===== src/rtl/tx_resp_buffer.sv =====
// Response byte FIFO between the controller's TX byte strobe and the UART TX synchroniser.
// Bytes leave one at a time: a level request is held until the transmitter's busy rises.
module tx_resp_buffer #(
  parameter int WIDTH       = 8,
  parameter int DEPTH_BITS  = 3,
  parameter int ACK_TIMEOUT = 64,
  parameter int GAP_CYCLES  = 4
) (
  input  logic                clk,
  input  logic                rst,
  input  logic [WIDTH-1:0]    wr_data,
  input  logic                wr_valid,
  input  logic                busy_sync,
  output logic [WIDTH-1:0]    tx_data,
  output logic                tx_valid,
  output logic                full,
  output logic                empty,
  output logic [DEPTH_BITS:0] count,
  output logic                overflow,
  output logic                ack_err
);
  localparam int DEPTH = 1 << DEPTH_BITS;
  localparam int TMAX  = (ACK_TIMEOUT > GAP_CYCLES) ? ACK_TIMEOUT : GAP_CYCLES;
  localparam int TW    = (TMAX > 1) ? $clog2(TMAX) : 1;
  localparam logic [TW-1:0] ACK_LAST = TW'(ACK_TIMEOUT - 1);
  localparam logic [TW-1:0] GAP_LAST = TW'((GAP_CYCLES > 0) ? GAP_CYCLES - 1 : 0);
  localparam logic [DEPTH_BITS:0] DEPTH_CNT = {1'b1, {DEPTH_BITS{1'b0}}};

  typedef enum logic [1:0] {IDLE, SEND, WAIT_DONE, GAP} state_t;

  state_t                state_reg, state_next;
  logic [TW-1:0]         timer_reg, timer_next;
  logic [WIDTH-1:0]      mem [DEPTH];
  logic [DEPTH_BITS-1:0] wr_ptr_reg, rd_ptr_reg;
  logic [DEPTH_BITS:0]   count_reg;
  logic [WIDTH-1:0]      tx_data_reg;
  logic                  tx_valid_reg, tx_valid_next;
  logic                  overflow_reg, ack_err_reg;
  logic                  launch, pop, timeout, wr_accept, wr_drop;

  assign full      = (count_reg == DEPTH_CNT);
  assign empty     = (count_reg == '0);
  // A pop in the same cycle frees a slot, so a write at full is still accepted.
  assign wr_accept = wr_valid && (!full || pop);
  assign wr_drop   = wr_valid && full && !pop;

  assign tx_data  = tx_data_reg;
  assign tx_valid = tx_valid_reg;
  assign count    = count_reg;
  assign overflow = overflow_reg;
  assign ack_err  = ack_err_reg;

  always_comb begin
    state_next    = state_reg;
    timer_next    = timer_reg;
    tx_valid_next = tx_valid_reg;
    launch        = 1'b0;
    pop           = 1'b0;
    timeout       = 1'b0;
    case (state_reg)
      IDLE: begin
        tx_valid_next = 1'b0;
        if (!empty && !busy_sync) begin
          state_next    = SEND;
          launch        = 1'b1;
          tx_valid_next = 1'b1;
          timer_next    = '0;
        end
      end
      SEND: begin
        if (busy_sync) begin
          pop           = 1'b1;
          tx_valid_next = 1'b0;
          state_next    = WAIT_DONE;
        end else if (timer_reg == ACK_LAST) begin
          // Give up on this attempt; the head stays in place and is relaunched.
          timeout       = 1'b1;
          tx_valid_next = 1'b0;
          state_next    = IDLE;
        end else begin
          timer_next = timer_reg + 1'b1;
        end
      end
      WAIT_DONE: begin
        if (!busy_sync) begin
          timer_next = '0;
          state_next = (GAP_CYCLES == 0) ? IDLE : GAP;
        end
      end
      GAP: begin
        if (timer_reg == GAP_LAST) state_next = IDLE;
        else                       timer_next = timer_reg + 1'b1;
      end
      default: state_next = IDLE;
    endcase
  end

  always_ff @(posedge clk) begin
    if (rst) begin
      state_reg    <= IDLE;
      timer_reg    <= '0;
      wr_ptr_reg   <= '0;
      rd_ptr_reg   <= '0;
      count_reg    <= '0;
      tx_data_reg  <= '0;
      tx_valid_reg <= 1'b0;
      overflow_reg <= 1'b0;
      ack_err_reg  <= 1'b0;
    end else begin
      state_reg    <= state_next;
      timer_reg    <= timer_next;
      tx_valid_reg <= tx_valid_next;
      if (wr_accept) wr_ptr_reg <= wr_ptr_reg + 1'b1;
      if (pop)       rd_ptr_reg <= rd_ptr_reg + 1'b1;
      count_reg <= count_reg + (DEPTH_BITS+1)'(wr_accept) - (DEPTH_BITS+1)'(pop);
      if (launch)  tx_data_reg  <= mem[rd_ptr_reg];
      if (wr_drop) overflow_reg <= 1'b1;
      if (timeout) ack_err_reg  <= 1'b1;
    end
  end

  always_ff @(posedge clk) begin
    if (wr_accept) mem[wr_ptr_reg] <= wr_data;
  end

endmodule

===== config.mk =====
export PLATFORM = ihp-sg13g2
export DESIGN_NAME = tx_resp_buffer
export DESIGN_NICKNAME = d
export VERILOG_FILES = /design/src/rtl/tx_resp_buffer.sv
export SDC_FILE = /design/constraint.sdc
export NUM_CORES = 1
export LEC_CHECK = 0
export ABC_AREA = 1
export BUFFER_PORTS_ARGS = -buffer_cell sg13g2_buf_2
export CAP_MARGIN = 40
export CORE_MARGIN = 22
export CORE_UTILIZATION = 50
export DETAILED_ROUTE_END_ITERATION = 10
export PLACE_DENSITY = 0.7
export REMOVE_ABC_BUFFERS = 1
export SKIP_CTS_REPAIR_TIMING = 1
export SLEW_MARGIN = 20
export SYNTH_ARGS = -nofsm -noshare
export SYNTH_HDL_FRONTEND = slang
export SYNTH_SLANG_ARGS = --single-unit

===== constraint.sdc =====
create_clock -name clk -period 1.7 [get_ports clk]
set_input_delay 0.17 -clock clk [delete_from_list [all_inputs] [get_ports clk]]
set_output_delay 0.17 -clock clk [all_outputs]
set_load 0.1 [all_outputs]

===== ihp-sg13g2_excerpts/config.mk =====
# From ihp-sg13g2/config.mk (excerpt)
# The design's config.mk overrides what is set with ?=.
export DONT_USE_CELLS += \
sg13g2_lgcp_1 \
sg13g2_sighold \
sg13g2_slgcp_1 \
sg13g2_dfrbp_2
export CORE_MARGIN ?= 17.5
export PLACE_DENSITY ?= 0.65
export MIN_ROUTING_LAYER    ?= Metal2
export MAX_ROUTING_LAYER    ?= Metal5

===== ihp-sg13g2_excerpts/tech.lef =====
# From ihp-sg13g2/lef/sg13g2_tech.lef (excerpt)
LAYER Metal2
  TYPE ROUTING ;
  DIRECTION VERTICAL ;
  PITCH 0.48 ;
  WIDTH 0.20 ;
END Metal2
LAYER Metal3
  TYPE ROUTING ;
  DIRECTION HORIZONTAL ;
  PITCH 0.42 ;
  WIDTH 0.20 ;
END Metal3
LAYER Metal4
  TYPE ROUTING ;
  DIRECTION VERTICAL ;
  PITCH 0.48 ;
  WIDTH 0.20 ;
END Metal4
LAYER Metal5
  TYPE ROUTING ;
  DIRECTION HORIZONTAL ;
  PITCH 0.42 ;
  WIDTH 0.20 ;
END Metal5
# From ihp-sg13g2/lef/sg13g2_stdcell.lef (excerpt)
SITE CoreSite
  CLASS CORE ;
  SIZE 0.48 BY 3.78 ;
END CoreSite

===== ihp-sg13g2_excerpts/setRC.tcl =====
# From ihp-sg13g2/setRC.tcl (excerpt)
# kohm/um and pF/um, for estimates until the routed wires are extracted.
set_layer_rc -layer Metal2 -resistance 2.53519E-03 -capacitance 1.69121E-04
set_layer_rc -layer Metal3 -resistance 1.54329E-03 -capacitance 1.82832E-04
set_layer_rc -layer Metal4 -resistance 6.31424E-04 -capacitance 1.66454E-04
set_layer_rc -layer Metal5 -resistance 6.84051E-04 -capacitance 8.57431E-05
set_wire_rc -signal -resistance 2.07259E-03 -capacitance 1.73072E-04
set_wire_rc -clock -resistance 2.48603E-03 -capacitance 1.44812E-04

===== ihp-sg13g2_excerpts/cells.lib =====
/* An excerpt, not the whole library; the values are those that the flow read. Cells: for some kinds
   of gate, the type with the most total area after synthesis of run 1. It also covers part of the
   worst setup path after synthesis of run 1. Some of that path's arcs have their delay table, with
   only the index points near the path's slews and loads. Where several tables fit an arc's edges,
   the slowest sets its delay; tables that set no delay on this path are left out. Everything else
   is left out. */
/* ihp-sg13g2/lib/sg13g2_stdcell_typ_1p20V_25C.lib */
library (sg13g2_stdcell_typ_1p20V_25C) {
  delay_model : table_lookup;
  capacitive_load_unit (1,pf);
  leakage_power_unit : "1pW";
  time_unit : "1ns";
  voltage_unit : "1V";
  nom_temperature : 25;
  nom_voltage : 1.2;
  operating_conditions (sg13g2_stdcell_typ_1p20V_25C) {
    process : 1;
    temperature : 25;
    voltage : 1.2;
  }
  lu_table_template (TIMING_DELAY_7x7ds1) {
    variable_1 : input_net_transition;
    variable_2 : total_output_net_capacitance;
  }
  cell (sg13g2_a21oi_1) {
    area : 9.072;
    cell_leakage_power : 114.477;
    pin (Y) {
      direction : "output";
      function : "!((A1*A2)+B1)";
      max_capacitance : 0.3;
    }
    pin (A1) {
      direction : "input";
      capacitance : 0.00301392;
    }
    pin (A2) {
      direction : "input";
      capacitance : 0.00304949;
    }
    pin (B1) {
      direction : "input";
      capacitance : 0.00287829;
    }
  }
  cell (sg13g2_a21oi_2) {
    area : 14.5152;
    pin (Y) {
      direction : "output";
      function : "!((A1*A2)+B1)";
      max_capacitance : 0.6;
      timing () {
        related_pin : "B1";
        timing_sense : negative_unate;
        timing_type : combinational;
        when : "(A1 * !A2)";
        cell_rise (TIMING_DELAY_7x7ds1) {
          index_1 ("0.0186, 0.0966");
          index_2 ("0.001, 0.0468, 0.078");
          values ( \
            "0.0401992, 0.177198, 0.267732", \
            "0.0660543, 0.212434, 0.303201" \
          );
        }
      }
    }
    pin (A1) {
      direction : "input";
      capacitance : 0.00581304;
    }
    pin (A2) {
      direction : "input";
      capacitance : 0.00608028;
    }
    pin (B1) {
      direction : "input";
      capacitance : 0.00564011;
    }
  }
  cell (sg13g2_buf_8) {
    area : 23.5872;
    pin (X) {
      direction : "output";
      function : "A";
      max_capacitance : 2.4;
      timing () {
        related_pin : "A";
        timing_sense : positive_unate;
        timing_type : combinational;
        cell_rise (TIMING_DELAY_7x7ds1) {
          index_1 ("0.0966, 0.174, 0.3294");
          index_2 ("0.001, 0.1872");
          values ( \
            "0.0936785, 0.167695", \
            "0.118276, 0.194256", \
            "0.153844, 0.234287" \
          );
        }
      }
    }
    pin (A) {
      direction : "input";
      capacitance : 0.00856578;
    }
  }
  cell (sg13g2_dfrbpq_1) {
    area : 48.9888;
    cell_leakage_power : 510.516;
    pin (Q) {
      direction : "output";
      function : "IQ";
      max_capacitance : 0.3;
      timing () {
        related_pin : "CLK";
        timing_sense : non_unate;
        timing_type : rising_edge;
        cell_rise (TIMING_DELAY_7x7ds1) {
          index_1 ("0.0186, 0.0966");
          index_2 ("0.0648, 0.108, 0.18");
          values ( \
            "0.336742, 0.456284, 0.655461", \
            "0.374646, 0.494267, 0.693571" \
          );
        }
      }
    }
    pin (CLK) {
      direction : "input";
      capacitance : 0.00276968;
    }
    pin (D) {
      direction : "input";
      capacitance : 0.00141962;
    }
    pin (RESET_B) {
      direction : "input";
      capacitance : 0.00508666;
    }
    ff (IQ,IQN) {
      clear : "RESET_B'";
      clocked_on : "CLK";
      next_state : "D";
    }
  }
  cell (sg13g2_inv_1) {
    area : 5.4432;
    pin (Y) {
      direction : "output";
      function : "!(A)";
      max_capacitance : 0.3;
      timing () {
        related_pin : "A";
        timing_sense : negative_unate;
        timing_type : combinational;
        cell_fall (TIMING_DELAY_7x7ds1) {
          index_1 ("0.0186, 0.0966");
          index_2 ("0.108, 0.18");
          values ( \
            "0.258838, 0.417664", \
            "0.309006, 0.467732" \
          );
        }
      }
    }
    pin (A) {
      direction : "input";
      capacitance : 0.00286745;
    }
  }
  cell (sg13g2_nand2_1) {
    area : 7.2576;
    cell_leakage_power : 81.2456;
    pin (Y) {
      direction : "output";
      function : "!(A*B)";
      max_capacitance : 0.3;
    }
    pin (A) {
      direction : "input";
      capacitance : 0.00288593;
    }
    pin (B) {
      direction : "input";
      capacitance : 0.00297812;
    }
  }
  cell (sg13g2_nand2_2) {
    area : 10.8864;
    pin (Y) {
      direction : "output";
      function : "!(A*B)";
      max_capacitance : 0.6;
      timing () {
        related_pin : "A";
        timing_sense : negative_unate;
        timing_type : combinational;
        cell_rise (TIMING_DELAY_7x7ds1) {
          index_1 ("0.3294, 0.6408");
          index_2 ("0.001, 0.0468");
          values ( \
            "0.0586559, 0.215349", \
            "0.0700427, 0.290943" \
          );
        }
      }
    }
    pin (A) {
      direction : "input";
      capacitance : 0.00559162;
    }
    pin (B) {
      direction : "input";
      capacitance : 0.00571313;
    }
  }
  cell (sg13g2_nor2_1) {
    area : 7.2576;
    cell_leakage_power : 82.9235;
    pin (Y) {
      direction : "output";
      function : "!(A+B)";
      max_capacitance : 0.3;
    }
    pin (A) {
      direction : "input";
      capacitance : 0.00304068;
    }
    pin (B) {
      direction : "input";
      capacitance : 0.00291906;
    }
  }
  cell (sg13g2_nor2b_2) {
    area : 12.7008;
    pin (Y) {
      direction : "output";
      function : "!(A+!B_N)";
      max_capacitance : 0.6;
      timing () {
        related_pin : "A";
        timing_sense : negative_unate;
        timing_type : combinational;
        cell_rise (TIMING_DELAY_7x7ds1) {
          index_1 ("0.0186, 0.0966");
          index_2 ("0.001, 0.0468, 0.078");
          values ( \
            "0.0307219, 0.166918, 0.257092", \
            "0.0513053, 0.202243, 0.292557" \
          );
        }
      }
    }
    pin (A) {
      direction : "input";
      capacitance : 0.00567165;
    }
    pin (B_N) {
      direction : "input";
      capacitance : 0.00268047;
    }
  }
  cell (sg13g2_o21ai_1) {
    area : 9.072;
    cell_leakage_power : 126.64;
    pin (Y) {
      direction : "output";
      function : "!((A1+A2)*B1)";
      max_capacitance : 0.3;
    }
    pin (A1) {
      direction : "input";
      capacitance : 0.00337155;
    }
    pin (A2) {
      direction : "input";
      capacitance : 0.0033406;
    }
    pin (B1) {
      direction : "input";
      capacitance : 0.00320963;
    }
  }
}

# Yosys cells after proc, flatten, opt, wreduce, memory -nomap -nowiden
# Memories as Yosys holds them, arrays and structs flattened. A register that Yosys moved wholly into a read port is not among the register bits.
# Index checks and enable logic that the tools add are counted.
dict set report totals {
  ff_bits 21
  latchBits 0
  mem_bits_rw 64
  romBits 0
  input_bits 12
  wordCells 66
  n_memories 1
}
# memory words width rd rd_ports_with_merged_regs wr line
set mem_list {}
lappend mem_list {mem 8 8 1 1 1 33} ;# logic [WIDTH-1:0] mem [DEPTH];
dict set report op_classes {
  add_sub_neg 5
  mul 0
  n_div 0
  order_cmp 0
  n_eq_ne 13
  shifts 0
  mux 24
  bitwise_logic 0
  reduce_logical 15
}
# cell count
set op_table {}
lappend op_table {{$mux 6} 5}
lappend op_table {{$pmux 6 s4} 1}
lappend op_table {{$ne 2x2->1 const B} 6}
lappend op_table {{$mux 1} 11}
lappend op_table {{$mux 2} 5}
lappend op_table {{$pmux 2 s4} 1}
lappend op_table {{$add 3x1->3 const B} 2}
lappend op_table {{$add 6x1->6 const B} 1}
lappend op_table {{$eq 6x2->1 const B} 1}
lappend op_table {{$eq 6x6->1 const B} 1}
lappend op_table {{$reduce_and 5->1} 1}
lappend op_table {{$add 4x1->4} 1}
lappend op_table {{$eq 2x2->1 const B} 2}
lappend op_table {{$eq 4x4->1 const B} 1}
lappend op_table {{$logic_and 1x1->1} 4}
lappend op_table {{$logic_not 1->1} 4}
lappend op_table {{$logic_not 4->1} 1}
lappend op_table {{$reduce_and 4->1} 1}
lappend op_table {{$sub 4x1->4} 1}
lappend op_table {{$ne 3x3->1 const B} 1}
lappend op_table {{$eq 2x1->1 const B} 1}
lappend op_table {{$logic_not 2->1} 1}
lappend op_table {{$pmux 1 s2} 1}
lappend op_table {{$reduce_and 2->1} 1}
lappend op_table {{2 further kinds} 2}

# Longest topological paths before layout
# Gate-level depths: netlist of run 1.
dict set report depth {
  word_depth 6
  ltp_mapped 12
  ltp_nobuf 11
}

# Least setup slack after synthesis of run 1
# OpenSTA, ideal clock, no wires.
dict set report synth_timing {
  kind {flip-flop to flip-flop}
  from {reg count_reg[1], in the netlist count[1]}
  to {mem mem[7][5]}
  setup_time_ps 120
  t_arrival_ps 1642
  required_ps 1580
  slack_ps -62
  path_stages_with_launch 12
  path_buffers 1
  synth_period_minus_slack_ps 1762
  path_cell_list {dfrbpq_1 -> nor2_1 -> nand2_1 -> inv_1 -> nand2_2 -> nand2_2 -> nor2b_2 -> nand2_2 -> nor2_2 -> buf_8 -> nor2_2 -> a21oi_2}
}
dict set report synth_between {
  elab_chain_cells 6
}
# element line
set synth_lines {}
lappend synth_lines {{start: declaration} 35} ;# logic [DEPTH_BITS:0] count_reg;
lappend synth_lines {{start signal: assignment} 115} ;# count_reg <= count_reg + (DEPTH_BITS+1)'(wr_accept) - (DEPTH_BITS+1)'(pop);
lappend synth_lines {{$eq 4x4->1} 41} ;# assign full = (count_reg == DEPTH_CNT);
lappend synth_lines {{via full} 16} ;# output logic full,
lappend synth_lines {{$logic_not 1->1} 44} ;# assign wr_accept = wr_valid && (!full || pop);
lappend synth_lines {{$logic_or 1x1->1} 44}
lappend synth_lines {{$logic_and 1x1->1} 44}
lappend synth_lines {{$mux 1} 123} ;# if (wr_accept) mem[wr_ptr_reg] <= wr_data;
lappend synth_lines {{$mux 1 (not written as such)} 123}
lappend synth_lines {{end: declaration} 33}
# The timed path passes the listed nets, and every way through them passes these cells.

# Worst setup path after layout of run 1
dict set report layout_timing {
  from {reg state_reg[1]}
  to {mem mem[3][1]}
}
dict set report layout_between {
  elab_chain_cells 6
}
# element line
set layout_lines {}
lappend layout_lines {{start: declaration} 31} ;# state_t state_reg, state_next;
lappend layout_lines {{start signal: assignment} 110} ;# state_reg <= state_next;
lappend layout_lines {{$eq 2x1->1} 60} ;# case (state_reg)
lappend layout_lines {{$mux 1} 60}
lappend layout_lines {{$logic_or 1x1->1} 44}
lappend layout_lines {{$logic_and 1x1->1} 44}
lappend layout_lines {{$mux 1} 123}
lappend layout_lines {{$mux 1 (not written as such)} 123}
# Every way passes these cells.

# Cells and area after synthesis of run 1, for the excerpt's cell types
# lib_cell count area_um2
set synth_cells_by_type {}
lappend synth_cells_by_type {dfrbpq_1 93 4556.0}
lappend synth_cells_by_type {nand2_1 82 595.1}
lappend synth_cells_by_type {o21ai_1 55 499.0}
lappend synth_cells_by_type {a21oi_1 42 381.0}
lappend synth_cells_by_type {nor2_1 48 348.4}
lappend synth_cells_by_type {inv_1 33 179.6}
lappend synth_cells_by_type {nand2_2 9 98.0}
lappend synth_cells_by_type {buf_8 3 70.8}
lappend synth_cells_by_type {a21oi_2 3 43.5}
lappend synth_cells_by_type {nor2b_2 1 12.7}
lappend synth_cells_by_type {{other types (21)} 137 1393.3}
lappend synth_cells_by_type {total 506 8177.3}

# Slew, load and delay along the worst setup path after synthesis of run 1
# OpenSTA, ideal clock, no wires.
dict set report synth_path_start {
  kind {flip-flop to flip-flop}
  launch_clock_arrival_ns 0.0000
}
# lib_cell pins edges in_slew_ns load_cap_pF cell_delay_ns
set synth_path_arcs {}
lappend synth_path_arcs {dfrbpq_1 {CLK to Q} {rise to rise} 0.0000 0.1201 0.4806}
lappend synth_path_arcs {nor2_1 {A to Y} {rise to fall} 0.4908 0.0057 0.1327}
lappend synth_path_arcs {nand2_1 {B to Y} {fall to rise} 0.1006 0.0058 0.0707}
lappend synth_path_arcs {inv_1 {A to Y} {rise to fall} 0.0525 0.1083 0.2814}
lappend synth_path_arcs {nand2_2 {A to Y} {fall to rise} 0.3296 0.0087 0.0849}
lappend synth_path_arcs {nand2_2 {A to Y} {rise to fall} 0.0771 0.0084 0.0621}
lappend synth_path_arcs {nor2b_2 {A to Y} {fall to rise} 0.0473 0.0231 0.1065}
lappend synth_path_arcs {nand2_2 {A to Y} {rise to fall} 0.1146 0.0137 0.0867}
lappend synth_path_arcs {nor2_2 {B to Y} {fall to rise} 0.0677 0.0297 0.1393}
lappend synth_path_arcs {buf_8 {A to X} {rise to rise} 0.1418 0.0366 0.1224}
lappend synth_path_arcs {nor2_2 {B to Y} {rise to fall} 0.0369 0.0055 0.0308}
lappend synth_path_arcs {a21oi_2 {B1 to Y} {fall to rise} 0.0253 0.0014 0.0437}
dict set report synth_capture {
  t_arrival_ns 1.6417
  required_ns 1.5800
  slack_ns -0.0617
}

==> results.md, run 1 <==
* Setup CP Type: reg2reg
* Final Hold Violating Endpoints at 0
* Count of input and output buffers at 28
* Core ar. at 15900 sq um
* Max-fanout violation count at 1
* Layout area overhead at 15.8%
* Clock buffer depth at 2
* Num CTS Buffers at 17
* Power Density at 680 nW/um^2
* FILL cells at 874
* Share of layout cells above drive strength 1 at 0.100
* Crit path DAT at 1.63 ns
* Area of the multi-input gates at 3090 sq um
* Worst-Margin Slew at 0.294 ns
* Vias per cell at 5.64
* Drt wl/cell at 21.9 um
* Final wirelength at 14400 um
* Total negative slack at 0 ns
* GRT overflow at 0
* CTS tree: built
* # DRC at 0
* Maximum VDD drop at 9.58 mV
* Max cap viols at 0
* # Taps at 0
* Cell Area, Synth at 8180 sq um
* Outcome: finished, violations left
* Vias in the first global route at 3691
* # clock sinks at 93
* Most frequent cells in the layout: dfrbpq_1 (93), tiehi (93), nand2_1 (82), o21ai_1 (55)
* DRT antenna net count at 0
* Average size of a mapped cell at 16.2 sq um
* Vias at 3721
* Clock slew at reported path FFs at 0.04 ns
* GPL Wtd Cong at 0.476
* Pleak at 443 nW
* Period minus WS final at 1.42 ns
* Seq cells post-synth at 93
* Final #Nets at 671
* Post-layout util at 0.594
* DP HPWL at 11100 um
* Max reg flops at 64
* All-Layer GR Usage at 0.0697
* Die Width at 172 um
* Crit path max fanout at 8
* Max-slew violations at 0
* Worst Path Required at 1.91 ns
* CP Cell Sequence: inv_8 > nand3_1 > nand2_2 > nand2_2 > nor2b_2 > nand2_2 > nor2_2 > buf_1 > nor2_1 > a21oi_1
* CP Capture Type: flop
* DIE AREA at 29500 sq um
* Number of diodes at 0
* H-tree depth at 4
* Critical path's most frequent cell: nand2_2
* Overall power at 6.44 mW
* Mapped Cells at 506
* Global-route wire length before repair at 23200 um
* Storage cell area at 4560 sq um
* Die Height at 172 um
* Relative slew slack at 0.883
* Initial antenna violation count at 0
* Seq/Total Area, Yosys at 0.557
* Synth cell types at 31
* Fin Clk Skew at 0.00482 ns
* Fmax at 706 MHz
* CP peak stage delay at 0.27 ns
* Violated checks: fanout limit
* I/O pin cnt at 29
* Root Buffer: buf_4
* RSZ-0062 raised after global routing: false
* CP max-delay cell: dfrbpq_1
* Yosys warns at 1
* HP Class: in2reg
* Period Utilization, post-route at 0.833
* Row cnt at 33
* Pre-Repair DR Iteration Count at 4
* # setup viols final at 0
* Later-pin clock latency in the skew report at 0.34 ns
* CP startpoint kind: flop
* DR iter-0 viols at 193
* Initial core utilization at 0.513
* Largest net degree at the start of global routing at 17
-- final timing paths --
check	startpoint	endpoint	slack [ns]	cells past startpoint
max	state_reg[1]	mem[3][1]	0.28	10
min	wr_valid	overflow	0.05	3
max reg2reg	state_reg[1]	mem[3][1]	0.28	10
min reg2reg	mem[0][4]	mem[0][4]	0.29	2
-- Yosys cell counts (all sizes together) --
library cell,n,area share
a21oi,45,0.052
a221oi,2,0.0036
a22oi,4,0.0053
and2,1,0.0011
and3,1,0.0016
buf,24,0.040
dfrbpq,93,0.56
inv,34,0.024
nand2,91,0.085
nand2b,31,0.035
nand3,48,0.053
nand3b,1,0.0016
nand4,2,0.0027
nor2,52,0.048
nor2b,4,0.0049
nor3,13,0.016
o21ai,55,0.061
tiehi,1,0.00089
xnor2,3,0.0053
xor2,1,0.0018
-- power by group --
part	internal (mW)	total, mW	switching (mW)
registers	3.69	3.89	0.198
logic	0.427	1.30	0.875
clock network	0.716	1.25	0.531
total	4.83	6.44	1.60
-- metrics by stage --
stage / hold slack, ns / setup slack (ns) / std cells / cell area [sq um]
3_5_place_dp: 0.279 / 0.299 / 639 / 9040
4_1_cts: -0.0207 / 0.283 / 659 / 9450
3_3_place_gp: 0.276 / 0.361 / 639 / 9040
5_1_grt: 0.0372 / 0.0921 / 660 / 9470
2_1_floorplan: 0.223 / -0.249 / 574 / 8520
6_report: 0.0526 / 0.284 / 660 / 9470
-- routing by layer --
metal / vias up / track usage / part of all wire / routed length, um
Metal1: 1958 / - / - / -
Metal2: 1672 / 0.181 / 0.54 / 7790
Metal3: 91 / 0.106 / 0.43 / 6130
Metal4: 0 / 0.00126 / 0.035 / 503
Metal5: - / 0 / 0 / 0
-- critical path, delay by kind of cell, from the launching register on --
family	cells	cell delay [ns]
AOI/OAI and AO/OA	1	0.06
DFF	1	0.27
and+or+nand+nor	7	0.75
buffers and inverters	2	0.22
-- area by class of cell --
cell class	count	share of cell area
Sequential cell	93	0.481
Inverter	34	0.0209
Clock buffer	17	0.0414
Clock inverter	3	0.00173
Multi-Input combinational cell	354	0.326
Tie cell	93	0.0713
Timing Repair Buffer	66	0.0569
-- cells by family (layout without fill, tap and decap cells) --
group / Yosys count / count (layout) / share of synthesized area
flops: 93 / 93 / 0.557
other cells: 1 / 93 / 0.000888
xor+xnor: 4 / 4 / 0.00710
buf+inv: 58 / 120 / 0.0641
compound gates: 106 / 106 / 0.122
simple gates: 244 / 244 / 0.249
Note: power is estimated with default switching activity, not from simulation.
==> run 2: changes to the inputs <==
--- a/config.mk
+++ b/config.mk
@@ -5,7 +5,7 @@
 export SDC_FILE = /design/constraint.sdc
 export NUM_CORES = 1
 export LEC_CHECK = 0
-export ABC_AREA = 1
+export ABC_AREA = 0
 export BUFFER_PORTS_ARGS = -buffer_cell sg13g2_buf_2
 export CAP_MARGIN = 40
 export CORE_MARGIN = 22
==> constraint.sdc (replaced) <==
create_clock -name clk -period 1.4 [get_ports clk]
set_input_delay 0.14 -clock clk [delete_from_list [all_inputs] [get_ports clk]]
set_output_delay 0.14 -clock clk [all_outputs]
set_load 0.1 [all_outputs]
==> results.md, run 2 <==
* CP max-delay cell: dfrbpq_1
* Initial antenna violation count at 0
* Overall power at 7.00 mW
* Period minus WS final at 1.30 ns
* Number of diodes at 0
* All-Layer GR Usage at 0.0623
* Core ar. at 15900 sq um
* Max-fanout violation count at 1
* Fmax at 768 MHz
* Vias per cell at 5.78
* Share of layout cells above drive strength 1 at 0.120
* Outcome: finished, violations left
* Violated checks: fanout limit
* Later-pin clock latency in the skew report at 0.33 ns
* Pleak at 452 nW
* HP Start: wr_data[6]
* CTS tree: built
* Setup CP Type: reg2reg
* Top cells by area, synth: dfrbpq_1 (56%), mux2_1 (14%), mux4_1 (7.5%)
* Hold Crit Depth at 2
* Synth top cells by count: dfrbpq_1 (93), mux2_1 (65), a21oi_1 (28)
* Die Width at 172 um
* Placed cell area at 9030 sq um
* Max-slew violations at 0
* Max cap viols at 0
* Seq cells post-synth at 93
* Crit path max fanout at 8
* Area share of the largest cell type after synthesis at 0.558
* Cell Area, Synth at 8170 sq um
* H-tree depth at 4
* Final Hold Violating Endpoints at 0
* DR iter-0 viols at 133
* Crit path DAT at 1.51 ns
* CP peak stage delay at 0.18 ns
* Count of input and output buffers at 28
* Relative slew slack at 0.905
* Vias in the first global route at 3102
* Clock slew at reported path FFs at 0.03 ns
* Worst slack, placed at 0.0260 ns
* DRT antenna net count at 0
* Num CTS Buffers at 17
* Worst-case reg-to-reg path depth at 8
* DIE AREA at 29500 sq um
* Synth area leader: dfrbpq_1
* CP Cell Sequence: buf_1 > nor4_2 > buf_2 > nor4_2 > buf_8 > buf_1 > buf_1 > a21oi_1
* # clock sinks at 93
* CP startpoint kind: flop
* GRT overflow at 0
* Final wirelength at 12700 um
* CP Capture Type: flop
* GPL Wtd Cong at 0.470
* # Taps at 0
* Final instance area at 9520 sq um
* CP Buf/Inv Count at 5
* Layout area overhead at 16.5%
* Most frequent cells in the layout: dfrbpq_1 (93), tiehi (93), mux2_1 (65), buf_2 (35), buf_1 (31)
* Pre-Repair DR Iteration Count at 4
* Root Buffer: buf_4
* Main synth FF type: dfrbpq_1
* Final #Nets at 520
* Global-route wire length before repair at 20200 um
* Initial core utilization at 0.513
* Final Non-Filler Cells at 509
* Critical path's most frequent cell: buf_1
* # DRC at 0
* Reg-to-Reg End: tx_data[1]
* Fin Clk Skew at 0.00487 ns
* Power Density at 735 nW/um^2
* Vias at 2942
* Maximum VDD drop at 6.05 mV
* Worst Path Required at 1.61 ns
* Crit. path cell count at 8
* Yosys warns at 1
* Hold EP: mem[6][6]
* HP Class: in2reg
* Largest net degree at the start of global routing at 17
* R2r setup slk at 0.1 ns
* Cells after DPL at 483
* Min setup slack post-route at 0.0975 ns
* DP HPWL at 9530 um
* I/O pin cnt at 29
* Synth cell types at 31
* Row cnt at 33
* Crit path max-delay family: buffers and inverters
* Clock buffer depth at 2
* FF-to-FF Start: count[0]
* Worst-Margin Slew at 0.239 ns
* Count leader, synth: dfrbpq_1
* Max reg flops at 64
* Average size of a mapped cell at 22.6 sq um
* # setup viols final at 0
* Period Utilization, post-route at 0.930
* Die Height at 172 um
* Mapped Cells at 362
* Seq/Total Area, Yosys at 0.558
* Drt wl/cell at 25.0 um
## run 2: cell count changes after synthesis, moves of 12 or more
cell,before,now
nor2_1,48,18
nand3_1,48,7
buf_1,8,20
o21ai_1,55,12
nand2b_1,30,5
mux4_1,0,16
mux2_1,0,65
nand2_1,82,10
a21oi_1,42,28
inv_1,33,9
## run 2: final cells by class
type,instances,area (sq um)
repair buffers,73,655
multi-input cells,221,3180
fillers,809,6410
flip-flops and latches,93,4560
clock inverters,3,16.3
inverters,9,49.0
clock buffers,17,392
tie cells,93,675
## run 2: cell families (layout without fill, tap and decap cells)
logic type,after synthesis,count (layout),share of synthesized area
AND/OR/NAND/NOR,83,83,0.0973
flip-flops,93,93,0.558
buffers and inverters,47,102,0.0524
XOR/XNOR,9,9,0.0160
multiplexers,81,81,0.219
AO/OA/AOI/OAI,48,48,0.0566
other,1,93,0.000889
## run 2: worst max-delay path by stage
stage          slack, ns     start          to
6_report             0.1  count[0]  tx_data[1]
3_3_place_gp        0.06  count[0]  tx_data[1]
4_1_cts             0.01  count[1]       empty
5_1_grt           -0.007  count[0]  tx_data[4]
3_5_place_dp        0.03  count[0]  tx_data[1]
2_1_floorplan      -0.59  count[0]  tx_data[0]
## run 2: per-stage QoR
step | util | hold WS [ns] | setup TNS (ns)
2_1_floorplan | - | 0.193 | -16.21
3_3_place_gp | 0.567 | 0.275 | 0
3_5_place_dp | 0.567 | 0.279 | 0
4_1_cts | 0.592 | -0.0415 | 0
5_1_grt | 0.598 | 0.0249 | -0.00956
6_report | 0.598 | 0.0536 | 0
## run 2: report_power, final
| group | internal (mW) | total, mW | switching [mW] |
|---|---|---|---|
| Sequential | 4.24 | 4.40 | 0.168 |
| Clock | 0.867 | 1.50 | 0.631 |
| Combinational | 0.523 | 1.10 | 0.575 |
| Total | 5.63 | 7.00 | 1.37 |
## run 2: metal layers
layer   global-route usage  wire (um)
Metal5                   0          0
Metal4                   0        138
Metal3              0.0979       5460
Metal2               0.158       7120
==> run 3: changes to the inputs <==
--- a/config.mk
+++ b/config.mk
@@ -9,9 +9,9 @@
 export BUFFER_PORTS_ARGS = -buffer_cell sg13g2_buf_2
 export CAP_MARGIN = 40
 export CORE_MARGIN = 22
-export CORE_UTILIZATION = 50
+export CORE_UTILIZATION = 60
 export DETAILED_ROUTE_END_ITERATION = 10
-export PLACE_DENSITY = 0.7
+export PLACE_DENSITY = 0.82
 export REMOVE_ABC_BUFFERS = 1
 export SKIP_CTS_REPAIR_TIMING = 1
 export SLEW_MARGIN = 20
==> results.md, run 3 (synthesized netlist as in run 2, its figures left out) <==
* Outcome: finished, violations left
* Violated checks: fanout limit
* CP Cell Sequence: buf_1 > buf_1 > nor2_1 > a21oi_1 > nand4_1 > buf_1 > a22oi_1 > nor2_1
* CP startpoint kind: flop
* DRT antenna net count at 0
* GPL Wtd Cong at 0.485
* Fmax at 771 MHz
* Num CTS Buffers at 17
* Clock buffer depth at 2
* Largest net degree at the start of global routing at 17
* Count of input and output buffers at 28
* Root Buffer: buf_4
* Final #Nets at 515
* H-tree depth at 4
* # clock sinks at 93
* # Taps at 0
* # setup viols final at 0
* Die Width at 161 um
* Max cap viols at 0
* Max-fanout violation count at 1
* Power Density at 738 nW/um^2
* Final instance area at 9460 sq um
* Fin Clk Skew at 0.00285 ns
* HP Start: wr_data[4]
* Crit. path cell count at 8
* Hold WS at 0.0520 ns
* Hold Crit Depth at 2
* Final wirelength at 12700 um
* Worst Setup SP: state_reg[0]
* CP max-delay cell: dfrbpq_1
* Vias at 2949
* Critical path's most frequent cell: buf_1
* Final Non-Filler Cells at 504
* Worst-case reg-to-reg path depth at 8
* Vias in the first global route at 3035
* Core ar. at 13200 sq um
* DIE AREA at 25800 sq um
* Die Height at 161 um
* I/O pin cnt at 29
* Worst-Margin Slew at 0.358 ns
* GR Layer Usage Metal4 at 0
* Worst Path Required at 1.62 ns
* Final Hold Violating Endpoints at 0
* Initial antenna violation count at 0
* Gr busiest metal: Metal2
* Row cnt at 30
* DP HPWL at 9780 um
* Crit path DAT at 1.51 ns
* Most frequent cells in the layout: dfrbpq_1 (93), tiehi (93), mux2_1 (65), buf_2 (33), buf_1 (31)
* Period minus WS final at 1.30 ns
* Share of layout cells above drive strength 1 at 0.117
* Initial core utilization at 0.620
* Vias per cell at 5.85
* Metal2 usage at 0.185
* CP peak stage delay at 0.19 ns
* Overall power at 6.98 mW
* All-Layer GR Usage at 0.0699
* Relative slew slack at 0.857
* CTS tree: built
* Number of diodes at 0
* Crit path max-delay family: buffers and inverters
* CP Buf/Inv Count at 3
* FF-to-FF Start: state_reg[0]
* DR iter-0 viols at 147
* RSZ-0062 raised after global routing: false
* CP Capture Type: flop
* Drt wl/cell at 25.2 um
* HP Class: in2reg
* Maximum VDD drop at 9.77 mV
* Max reg flops at 64
* Metal3 global-route usage at 0.104
* Cells after DPL at 478
* Layout area overhead at 15.8%
* Crit path max fanout at 8
* Global-route wire length before repair at 20200 um
* Period Utilization, post-route at 0.927
* Clock slew at reported path FFs at 0.03 ns
* GRT overflow at 0
* Pre-Repair DR Iteration Count at 4
* # DRC at 0
* Later-pin clock latency in the skew report at 0.34 ns
* Pleak at 295 nW
* Setup CP Type: reg2reg
* Max-slew violations at 0
* Placed cell area at 8970 sq um
## run 3: cell count changes in the layout (fill, tap and decap cells not counted)
cell and change:
nand2_2 +1, nand2_1 -1, dlygate4sd3_1 -1, and4_1 -1
buf_2 -2, buf_4 -2, and4_2 +1
## run 3: path summary, 6_finish.rpt
| check | to | slack [ns] |
|---|---|---|
| setup / recovery | timer_reg[3] | 0.10 |
| hold / removal | mem[7][4] | 0.05 |
| setup reg to reg | timer_reg[3] | 0.10 |
| hold reg to reg | ack_err | 0.28 |
## run 3: cell type report
| class | count | area, sq um |
|---|---|---|
| Multi-Input combinational cell | 221 | 3180 |
| Inverter | 9 | 49.0 |
| Fill cell | 551 | 3710 |
| Timing Repair Buffer | 68 | 591 |
| Clock buffer | 17 | 392 |
| Clock inverter | 3 | 16.3 |
| Tie cell | 93 | 675 |
| Sequential cell | 93 | 4560 |
## run 3: metrics by stage
stage | setup slack, ns | util | setup TNS (ns)
6_report | 0.103 | 0.718 | 0
5_1_grt | 0.0253 | 0.718 | 0
4_1_cts | -0.0236 | 0.712 | -0.0779
3_5_place_dp | -0.0453 | 0.681 | -0.260
3_3_place_gp | 0.0133 | 0.681 | 0
2_1_floorplan | -0.593 | - | -16.21
## run 3: report_power, final
| group | switching (mW) | internal, mW |
|---|---|---|
| Sequential | 0.178 | 4.24 |
| Combinational | 0.573 | 0.506 |
| Clock | 0.621 | 0.868 |
## run 3: worst register-to-register path: cells and delay by family, from the launching register on
kind                   cells  stage delay, ns
and+or+nand+nor            3            0.30
DFF                        1            0.19
AOI/OAI and AO/OA          2            0.21
buffers and inverters      3            0.47
## run 3: routing by layer
metal   part of all wire  wire, um
Metal3              0.41      5150
Metal2              0.57      7190
Metal5            0.0015        19
Metal4             0.026       334
